File: config.mk
export PLATFORM = asap7
export DESIGN_NAME = axi_lite_slave_regs
export DESIGN_NICKNAME = d
export VERILOG_FILES = /design/src/rtl/axi_lite_pkg.sv /design/src/rtl/axi_lite_reg_bank.sv /design/src/rtl/axi_lite_slave_regs.sv
export SDC_FILE = /design/constraint.sdc
export NUM_CORES = 1
export LEC_CHECK = 0
export BUFFER_PORTS_ARGS = -buffer_cell BUFx2_ASAP7_75t_R
export CORE_ASPECT_RATIO = 0.9
export CORE_MARGIN = 1
export CORE_UTILIZATION = 45
export CORNER = BC
export CTS_CLUSTER_DIAMETER = 15
export DETAILED_ROUTE_END_ITERATION = 10
export PLACE_DENSITY = 0.61
export SLEW_MARGIN = 40
export SYNTH_ARGS = -nofsm -noshare
export SYNTH_HDL_FRONTEND = slang
export SYNTH_SLANG_ARGS = --single-unit
File: constraint.sdc
# times in ps, capacitances in fF
create_clock -name aclk -period 270 [get_ports aclk]
set_clock_uncertainty 10 [all_clocks]
set_input_delay 54 -clock aclk [delete_from_list [all_inputs] [get_ports aclk]]
set_output_delay 54 -clock aclk [all_outputs]
set_load 1 [all_outputs]
File: src/rtl/axi_lite_pkg.sv
// ---------------------------------------------------------------------------
// axi_lite_pkg
// Shared types and constants for the AXI4-Lite slave register bank:
//   addr_t / data_t / strb_t / resp_t  - channel payload types
//   RESP_OKAY / RESP_SLVERR            - response encodings
//   wr_state_e / rd_state_e            - write and read FSM states
// ---------------------------------------------------------------------------
package axi_lite_pkg;

    localparam int AXI_ADDR_W = 32;
    localparam int AXI_DATA_W = 32;
    localparam int AXI_STRB_W = AXI_DATA_W / 8;

    typedef logic [AXI_ADDR_W-1:0] addr_t;
    typedef logic [AXI_DATA_W-1:0] data_t;
    typedef logic [AXI_STRB_W-1:0] strb_t;
    typedef logic [1:0]            resp_t;

    localparam resp_t RESP_OKAY   = 2'b00;
    localparam resp_t RESP_SLVERR = 2'b10;

    typedef enum logic [1:0] {
        W_IDLE   = 2'b00,
        W_HAVE_A = 2'b01,
        W_HAVE_D = 2'b10,
        W_RESP   = 2'b11
    } wr_state_e;

    typedef enum logic {
        R_IDLE = 1'b0,
        R_DATA = 1'b1
    } rd_state_e;

endpackage

File: src/rtl/axi_lite_reg_bank.sv
// ---------------------------------------------------------------------------
// axi_lite_reg_bank
// NUM_REGS x DATA_WIDTH register storage with byte-strobe merge.
//   aclk, areset_n  - clock, synchronous active-low clear of all registers
//   we, widx        - write enable and register index
//   wdata, wstrb    - write data and per-byte lane enables
//   ridx -> rdata   - combinational read port
// ---------------------------------------------------------------------------
module axi_lite_reg_bank #(
    parameter int  DATA_WIDTH = 32,
    parameter int  NUM_REGS   = 16,
    localparam int IDX_W      = $clog2(NUM_REGS),
    localparam int STRB_W     = DATA_WIDTH / 8
) (
    input  logic                  aclk,
    input  logic                  areset_n,
    input  logic                  we,
    input  logic [IDX_W-1:0]      widx,
    input  logic [DATA_WIDTH-1:0] wdata,
    input  logic [STRB_W-1:0]     wstrb,
    input  logic [IDX_W-1:0]      ridx,
    output logic [DATA_WIDTH-1:0] rdata
);

    logic [DATA_WIDTH-1:0] regs_r [NUM_REGS];

    // Storage: clear on reset, otherwise update only the strobed byte lanes.
    always_ff @(posedge aclk) begin
        if (!areset_n) begin
            for (int i = 0; i < NUM_REGS; i++) begin
                regs_r[i] <= '0;
            end
        end else if (we) begin
            for (int b = 0; b < STRB_W; b++) begin
                if (wstrb[b]) begin
                    regs_r[widx][8*b +: 8] <= wdata[8*b +: 8];
                end
            end
        end
    end

    // Read port sees the pre-write contents on a same-edge write.
    assign rdata = regs_r[ridx];

endmodule

File: src/rtl/axi_lite_slave_regs.sv
// ---------------------------------------------------------------------------
// axi_lite_slave_regs
// AXI4-Lite slave register bank with independent read and write paths.
//   aclk, areset_n                      - clock, synchronous active-low reset
//   awaddr/awvalid/awready              - write address channel
//   wdata/wstrb/wvalid/wready           - write data channel
//   bresp/bvalid/bready                 - write response channel
//   araddr/arvalid/arready              - read address channel
//   rdata/rresp/rvalid/rready           - read data channel
// All outputs are registered. Optional macro AXI_LITE_SLAVE_ERR_EN: out-of-
// range accesses return SLVERR (writes dropped, reads return zero); without
// it addresses alias modulo the bank size and all responses are OKAY.
// ---------------------------------------------------------------------------
module axi_lite_slave_regs
    import axi_lite_pkg::*;
#(
    parameter int                    ADDR_WIDTH = 32,
    parameter int                    DATA_WIDTH = 32,
    parameter int                    NUM_REGS   = 16,
    parameter logic [ADDR_WIDTH-1:0] BASE_ADDR  = 32'h0
) (
    input  logic                    aclk,
    input  logic                    areset_n,
    input  logic [ADDR_WIDTH-1:0]   awaddr,
    input  logic                    awvalid,
    output logic                    awready,
    input  logic [DATA_WIDTH-1:0]   wdata,
    input  logic [DATA_WIDTH/8-1:0] wstrb,
    input  logic                    wvalid,
    output logic                    wready,
    output logic [1:0]              bresp,
    output logic                    bvalid,
    input  logic                    bready,
    input  logic [ADDR_WIDTH-1:0]   araddr,
    input  logic                    arvalid,
    output logic                    arready,
    output logic [DATA_WIDTH-1:0]   rdata,
    output logic [1:0]              rresp,
    output logic                    rvalid,
    input  logic                    rready
);

    localparam int                    IDX_W      = $clog2(NUM_REGS);
    localparam int                    STRB_W     = DATA_WIDTH / 8;
    localparam logic [ADDR_WIDTH-1:0] BANK_BYTES = ADDR_WIDTH'(4 * NUM_REGS);

    // True when addr falls inside [BASE_ADDR, BASE_ADDR + 4*NUM_REGS).
    function automatic logic addr_in_range(input logic [ADDR_WIDTH-1:0] addr);
        logic [ADDR_WIDTH-1:0] off;
        off = addr - BASE_ADDR;
        return (addr >= BASE_ADDR) && (off < BANK_BYTES);
    endfunction

    wr_state_e             w_state_r, w_next_s;
    rd_state_e             r_state_r, r_next_s;
    logic                  awready_r, wready_r, bvalid_r, arready_r, rvalid_r;
    resp_t                 bresp_r, rresp_r;
    logic [DATA_WIDTH-1:0] rdata_r;
    logic [ADDR_WIDTH-1:0] awaddr_r;
    logic [DATA_WIDTH-1:0] wdata_r;
    logic [STRB_W-1:0]     wstrb_r;

    logic                  aw_hs_s, w_hs_s, ar_hs_s;
    logic                  commit_s, bank_we_s, wr_ok_s, rd_ok_s;
    logic [ADDR_WIDTH-1:0] commit_addr_s;
    logic [DATA_WIDTH-1:0] commit_data_s, bank_rdata_s, rd_data_s;
    logic [STRB_W-1:0]     commit_strb_s;
    logic [IDX_W-1:0]      widx_s, ridx_s;
    resp_t                 commit_resp_s, rd_resp_s;

    assign aw_hs_s = awvalid & awready_r;
    assign w_hs_s  = wvalid  & wready_r;
    assign ar_hs_s = arvalid & arready_r;

    // Write FSM next state; commit fires on the edge the later of AW/W lands,
    // taking address/data from the channel or from the held copy as needed.
    always_comb begin
        w_next_s      = w_state_r;
        commit_s      = 1'b0;
        commit_addr_s = awaddr;
        commit_data_s = wdata;
        commit_strb_s = wstrb;
        case (w_state_r)
            W_IDLE: begin
                if (aw_hs_s && w_hs_s) begin
                    commit_s = 1'b1;
                    w_next_s = W_RESP;
                end else if (aw_hs_s) begin
                    w_next_s = W_HAVE_A;
                end else if (w_hs_s) begin
                    w_next_s = W_HAVE_D;
                end else begin
                    w_next_s = W_IDLE;
                end
            end
            W_HAVE_A: begin
                commit_addr_s = awaddr_r;
                if (w_hs_s) begin
                    commit_s = 1'b1;
                    w_next_s = W_RESP;
                end else begin
                    w_next_s = W_HAVE_A;
                end
            end
            W_HAVE_D: begin
                commit_data_s = wdata_r;
                commit_strb_s = wstrb_r;
                if (aw_hs_s) begin
                    commit_s = 1'b1;
                    w_next_s = W_RESP;
                end else begin
                    w_next_s = W_HAVE_D;
                end
            end
            W_RESP: begin
                if (bready) begin
                    w_next_s = W_IDLE;
                end else begin
                    w_next_s = W_RESP;
                end
            end
            default: begin
                w_next_s = W_IDLE;
            end
        endcase
    end

    // Read FSM next state.
    always_comb begin
        r_next_s = r_state_r;
        case (r_state_r)
            R_IDLE: begin
                if (ar_hs_s) begin
                    r_next_s = R_DATA;
                end else begin
                    r_next_s = R_IDLE;
                end
            end
            R_DATA: begin
                if (rready) begin
                    r_next_s = R_IDLE;
                end else begin
                    r_next_s = R_DATA;
                end
            end
            default: begin
                r_next_s = R_IDLE;
            end
        endcase
    end

    // Casting the full offset keeps only the low index bits, so without the
    // error option out-of-range addresses alias modulo the bank size.
    assign widx_s = IDX_W'((commit_addr_s - BASE_ADDR) >> 2'd2);
    assign ridx_s = IDX_W'((araddr - BASE_ADDR) >> 2'd2);

`ifdef AXI_LITE_SLAVE_ERR_EN
    assign wr_ok_s = addr_in_range(commit_addr_s);
    assign rd_ok_s = addr_in_range(araddr);
`else
    assign wr_ok_s = 1'b1;
    assign rd_ok_s = 1'b1;
`endif

    assign bank_we_s     = commit_s & wr_ok_s;
    assign commit_resp_s = wr_ok_s ? RESP_OKAY : RESP_SLVERR;
    assign rd_resp_s     = rd_ok_s ? RESP_OKAY : RESP_SLVERR;
    assign rd_data_s     = rd_ok_s ? bank_rdata_s : '0;

    // Write path registers: state, registered readies/valid and held payload.
    always_ff @(posedge aclk) begin
        if (!areset_n) begin
            w_state_r <= W_IDLE;
            awready_r <= 1'b0;
            wready_r  <= 1'b0;
            bvalid_r  <= 1'b0;
            bresp_r   <= RESP_OKAY;
            awaddr_r  <= '0;
            wdata_r   <= '0;
            wstrb_r   <= '0;
        end else begin
            w_state_r <= w_next_s;
            awready_r <= (w_next_s == W_IDLE) || (w_next_s == W_HAVE_D);
            wready_r  <= (w_next_s == W_IDLE) || (w_next_s == W_HAVE_A);
            bvalid_r  <= (w_next_s == W_RESP);
            if (aw_hs_s) begin
                awaddr_r <= awaddr;
            end
            if (w_hs_s) begin
                wdata_r <= wdata;
                wstrb_r <= wstrb;
            end
            if (commit_s) begin
                bresp_r <= commit_resp_s;
            end
        end
    end

    // Read path registers: data/response captured only at the AR handshake.
    always_ff @(posedge aclk) begin
        if (!areset_n) begin
            r_state_r <= R_IDLE;
            arready_r <= 1'b0;
            rvalid_r  <= 1'b0;
            rdata_r   <= '0;
            rresp_r   <= RESP_OKAY;
        end else begin
            r_state_r <= r_next_s;
            arready_r <= (r_next_s == R_IDLE);
            rvalid_r  <= (r_next_s == R_DATA);
            if (ar_hs_s) begin
                rdata_r <= rd_data_s;
                rresp_r <= rd_resp_s;
            end
        end
    end

    axi_lite_reg_bank #(
        .DATA_WIDTH (DATA_WIDTH),
        .NUM_REGS   (NUM_REGS)
    ) u_bank (
        .aclk     (aclk),
        .areset_n (areset_n),
        .we       (bank_we_s),
        .widx     (widx_s),
        .wdata    (commit_data_s),
        .wstrb    (commit_strb_s),
        .ridx     (ridx_s),
        .rdata    (bank_rdata_s)
    );

    assign awready = awready_r;
    assign wready  = wready_r;
    assign bvalid  = bvalid_r;
    assign bresp   = bresp_r;
    assign arready = arready_r;
    assign rvalid  = rvalid_r;
    assign rdata   = rdata_r;
    assign rresp   = rresp_r;

endmodule

==> metrics.txt, run 1 <==
P_sw 2.02 mW; worst relative slew slack 41.5%; outcome finished with violations; Post-synth ARST share 0%; height of the die 32.5 microns; crit-path max FO 49; vias post-DR 35,900; clock network power share 38.9%; failing checks setup timing; Die Area 0.00117 sq mm; GR peak layer M2; setup TNS -24.3 ps; Worst Setup Path Type reg -> reg; Mapped Cells around 3,900; Hold Path Origin araddr[5]; R2R depth 7; origin of the critical flop-to-flop path w_state_r[0]$_SDFF_PN0_; Worst-Margin Slew 187 ps; Skew-Pair Late Insertion Delay 85 ps; Hold Slack 6.99 ps; Clock transition at path regs 16 ps; Lkg Pwr ~350 nW; Hold Fails Final Rpt 0; Mapped Area 465 sq um; Slew Viols, Final 0; part of the Yosys area used for sequential elements approximately 37%; WL/cell 2.86 microns; input/output buffers 87; Chip Width approximately 36 microns; Commonest cells post-synth AO21x1, DFFHQNx1, AND4x1, BUFx2, NOR2x1; post-route ant nets 0; initial DRC count 876; Max Cap Viol 0; ys flop type DFFHQNx1; maximum vdd drop 8.01 mV; NumNets Final 4,054; deepest clock path buffer count 3; vias in the first global route about 31,000; number of top-level pins 148; Synth area leaders DFFHQNx1, AO21x1, AND4x1; mean post-synth cell area 0.120 sq um; crit end category register; min Tclk post-route 274 ps; grt ovf 0; multi-input logic area 251 sq um; final setup vio count 21; row count 112; WL final 12.2 mm; drt pass-1 iters 6; Crit. Startpoint w_state_r[0]$_SDFF_PN0_; Yosys top cell by area DFFHQNx1; dpl hpwl ~7.8 mm; fin crit share 101%; CTS Buf Count 31; Int Pwr about 5.3 mW; GR Layer Usage M3 roughly a quarter; area share of the largest cell type after synthesis 37.1%; crit path DAT around 330 ps; Routability Congestion roughly 0.59; share of layout cells above drive strength 1 27.1%; top-count cell post-synth AO21x1; distinct cell type count after synthesis 31; Comb power frac between 10% and 20%; crit start category register; pwr dens approximately 15,000 mW/mm^2; Flop pwr share between 40% and 50%; FF+latch count, synth 591; Net Sw Frac between 20% and 30%; M2 Track Usage GR 30.5%; Initial Utilization 45.4%; CTS root buf BUFx8; ANT cells 0; final worst slack -3.97 ps; Fmax 3650 MHz; WP data required 327 ps; drt via density 8.45; core region area roughly 0.0010 sq mm; RSZ-0062 raised after global routing true; clock net sink count roughly 590; fill count ~5,300; first-pass GRT wire length 18.0 mm; gr usage total 12.1%; # H-tree levels 1; CTS tree built; area delta synth->final 8.06%; hold path depth 4; M4 Usage GRT 1.97%; yosys warns 1; storage element area 172 sq um; DRC violations left 0; Hold Crit Class in -> reg; largest net degree at the start of global routing 126
[logic make-up after synthesis]
family                 synth area share, %
and+or+nand+nor                       31.5
AOI/OAI and AO/OA                     21.7
buffers and inverters                 9.69
DFF                                   37.1
other                              0.00941
[registers in the layout (all words and copies together) (netlist names)]
| signal | flops |
|---|---|
| wready | 1 |
| rdata | 32 |
| wdata_r | 32 |
| awaddr_r | 4 |
| wstrb_r | 4 |
| awready | 1 |
| bvalid | 1 |
| arready | 1 |
| rvalid | 1 |
| w_state_r | 2 |
| u_bank.regs_r | 512 |
[cell type report]
class                   count  share of cell area (%)
clock buffers              46                    2.89
clock inverters            11                   0.200
inverters                 313                    2.74
multi-input cells        2570                    49.9
flip-flops and latches    591                    34.3
well taps                 281                    1.63
tie cells                   4                  0.0348
repair buffers            436                    8.28
[layer usage]
metal	vias to the layer above	routed length, microns
M7	-	22
M6	6	1
M5	6	242
M4	201	1120
M3	2116	5860
M2	20000	4930
M1	13700	-
[critical path, stage by stage, from the launching register on]
cell and delay [ps]:
DFFHQNx1 44, BUFx6f 31, AND2x2 24, OA211x2 29, BUFx6f 20, BUFx3 27, NAND3x1 36, AO21x1 17
[power by group through the flow]
| stage | clock, mW | combinational (mW) | sequential (mW) |
|---|---|---|---|
| 6_report | 2.86 | 1.12 | 3.36 |
| 5_1_grt | 2.96 | 1.16 | 3.36 |
| 4_1_cts | 2.87 | 1.09 | 3.37 |
| 3_5_place_dp | 0 | 1.05 | 3.48 |
| 3_3_place_gp | 0 | 1.05 | 3.48 |
| 2_1_floorplan | 0 | 0.812 | 3.48 |
[path summary, 6_finish.rpt]
check                                         to  slack, ps
max           u_bank.regs_r[8][10]$_SDFFCE_PN0P_         -4
min                        rdata[7]$_SDFFE_PN0P_          7
max reg2reg   u_bank.regs_r[8][10]$_SDFFCE_PN0P_         -4
min reg2reg  u_bank.regs_r[15][20]$_SDFFCE_PN0P_         40
[stage by stage]
step                instance area, sq um  util [%]  worst slack (ps)  total power [mW]  cells
floorplan                            465         -              31.5              4.29   3880
global placement                     474      46.3              7.39              4.53   4071
detailed placement                   474      46.3              6.96              4.53   4071
CTS                                  498      48.7             0.410              7.34   4246
global route                         503      49.1             -9.98              7.48   4252
finish                               503      49.1             -3.97              7.35   4252
[layout by cell type (no fill, tap or decap), types with 21 or more instances in the layout]
cell type / count
AO21x1: 738
DFFHQNx1: 591
AND4x1: 522
NOR2x1: 349
INVx1: 309
AND2x2: 277
OA211x2: 224
BUFx2: 203
NAND2x1: 182
BUFx3: 142
BUFx6f: 81
AND3x1: 67
OR4x1: 56
NAND3x1: 35
OA21x2: 35
BUFx16f: 30
NAND3x2: 27
AOI22x1: 21
[what timing repair did]
action / CTS / global route
pin swaps: 0 / 5
resized for setup: 4 / 28
setup buffers: 0 / 4
gates cloned: 0 / 0
hold buffers: 118 / 0
endpoints found under the setup margin: 5 / 220
endpoints found under the hold margin: 49 / 0
No activity file was read; power rests on OpenSTA's default activity.
==> run 2, diff against run 1 <==
Settings changed: BUFFER_PORTS_ARGS -buffer_cell BUFx2_ASAP7_75t_R to not set, DONT_BUFFER_PORTS set to 1, PLACE_DENSITY 0.61 to 0.6, SLEW_MARGIN 40 to 20.
Clock period 270 ps to 285 ps, I/O delays scaled along.
==> metrics.txt, run 2 (synthesis results as in run 1) <==
Crit path max-delay family buffers and inverters; origin of the critical flop-to-flop path w_state_r[0]$_SDFF_PN0_; DRC violations left 0; initial DRC count 871; Worst Setup Path Type reg -> reg; R2R depth 7; input/output buffers 0; Lkg Pwr 337 nW; fin crit share 101%; drt pass-1 iters 5; largest net degree at the start of global routing 260; Largest stage delay, worst path 45 ps; P_sw 1.86 mW; final setup vio count 8; WL/cell between 3 and 4 microns; number of top-level pins 148; drt via density between 8 and 9; Worst path depth 7; Comb power frac roughly 15%; WP data required 344 ps; most flop-heavy register u_bank.regs_r; deepest clock path buffer count 3; Largest register FFs 512; area delta synth->final 5.46%; fill count 5,259; storage element area 172 sq um; Chip Width 35.9 microns; post-route ant nets 0; vias post-DR 35,900; reg2reg setup slack -3 ps; vias in the first global route 30,700; Flop pwr share 47.2%; dpl hpwl about 7.8 mm; RSZ-0062 raised after global routing false; Die Area ~0.0012 sq mm; Int Pwr 4.89 mW; core region area between 0.001 and 0.0015 sq mm; ANT cells 0; Initial Utilization 45.4%; height of the die about 32 microns; crit start category register; area post-placement about 460 sq um; clock net sink count roughly 590; NumNets Final 3,949; commonest cells after routing, fill and taps aside AO21x1, DFFHQNx1, AND4x1; most frequent cell on the critical path BUFx6f; hold path depth 2; clock network power share 38.0%; Hold Crit Class in -> reg; Routability Congestion 0.579; final worst slack -2.58 ps; Hold Fails Final Rpt 0; Hold Path Origin areset_n; worst relative slew slack -6.27%; gr usage total 12.5%; first-pass GRT wire length around 18 mm; CTS tree built; Worst-Margin Slew ~340 ps; crit path DAT between 300 and 400 ps; CTS Buf Count 31; Fmax 3480 MHz; most common cell after layout, fill and taps aside AO21x1; worst path cell trace BUFx6f -> AND2x2 -> OA211x2 -> BUFx6f -> BUFx3 -> AND4x1 -> AO21x1; min Tclk post-route between 200 and 300 ps; hold path endpoint wstrb_r[0]$_SDFFE_PN0P_; crit end category register; worst r2r dst u_bank.regs_r[6][5]$_SDFFCE_PN0P_; row count 112; multi-input logic area 248 sq um; Clock transition at path regs roughly 16 ps; # H-tree levels 1; WL final 12.7 mm; slowest library cell on the worst path DFFHQNx1; failing checks slew limit, setup timing; pwr dens 13,800 mW/mm^2; grt ovf 0; worst path bufs/invs 3; finished layout cell area 490 sq um; share of layout cells above drive strength 1 24.5%; Slew Viols, Final 25; Skew-Pair Late Insertion Delay 83 ps; post-CTS resize count 0; crit-path max FO between 40 and 50; CTS root buf BUFx8; Max Cap Viol 0; outcome finished with violations; total power 6.76 mW; Net Sw Frac 27.6%; maximum vdd drop ~8.5 mV
==> run 2: cell count changes in the layout (fill, tap and decap cells not counted), moves of 2 or more <==
cell / delta
NAND3x1: +25
INVx5: -2
BUFx6f: -19
BUFx2: -48
BUFx16f: +2
BUFx3: -37
NAND3x2: -25
==> run 2: worst reg2reg max path, stage delays in order (launching register included) <==
cell and delay [ps]:
DFFHQNx1 45, BUFx6f 30, AND2x2 28, OA211x2 26, BUFx6f 21, BUFx3 71, AND4x1 31, AO21x1 12
==> run 2: how the worst max path moves through the flow <==
stage                                                to                     from
floorplan           u_bank.regs_r[11][14]$_SDFFCE_PN0P_                  awvalid
global placement                  rdata[4]$_SDFFE_PN0P_                araddr[3]
detailed placement                rdata[4]$_SDFFE_PN0P_                araddr[3]
CTS                               rdata[7]$_SDFFE_PN0P_                araddr[3]
global route          u_bank.regs_r[4][4]$_SDFFCE_PN0P_  w_state_r[0]$_SDFF_PN0_
finish                u_bank.regs_r[6][5]$_SDFFCE_PN0P_  w_state_r[0]$_SDFF_PN0_
==> run 2: routing by layer <==
metal / up-vias / GRT usage (%) / wire length [microns]
M6: 2 / 0 / 0
M4: 194 / 2.92 / 1310
M5: 2 / 1.62 / 245
M1: 13500 / - / -
M7: - / 0 / 11
M2: 20000 / 31.3 / 5090
M3: 2208 / 25.0 / 6050
==> run 2: power groups by stage <==
stage,sequential [mW],clock [mW],combinational (mW)
5_1_grt,3.19,2.66,1.03
2_1_floorplan,3.30,0,0.769
4_1_cts,3.19,2.58,0.964
3_5_place_dp,3.30,0,0.897
6_report,3.19,2.57,1.00
3_3_place_gp,3.30,0,0.902
==> run 2: per-stage QoR <==
stage	hold slack (ps)	std cells	setup WS, ps	TNS, ps	utilization [%]
2_1_floorplan	36.1	3880	46.4	0	-
3_3_place_gp	38.9	3925	-160	-2868	45.0
3_5_place_dp	38.8	3927	-117	-2409	45.1
4_1_cts	0.0434	4140	3.77	0	47.7
5_1_grt	0.532	4148	1.39	0	47.9
6_report	5.08	4148	-2.58	-15.3	47.9
==> run 2: area by class of cell <==
type | instances | share of cell area [%]
multi-input cells | 2570 | 50.5
flip-flops and latches | 591 | 35.1
repair buffers | 331 | 6.88
inverters | 313 | 2.81
clock buffers | 48 | 2.75
well taps | 281 | 1.67
clock inverters | 10 | 0.229
tie cells | 4 | 0.0357
==> run 2: repair_timing <==
action / CTS / global route
setup buffers: 0 / 3
setup endpoints to repair: 13 / 13
hold buffers: 153 / 0
gates cloned: 2 / 2
endpoints found under the hold margin: 87 / 0
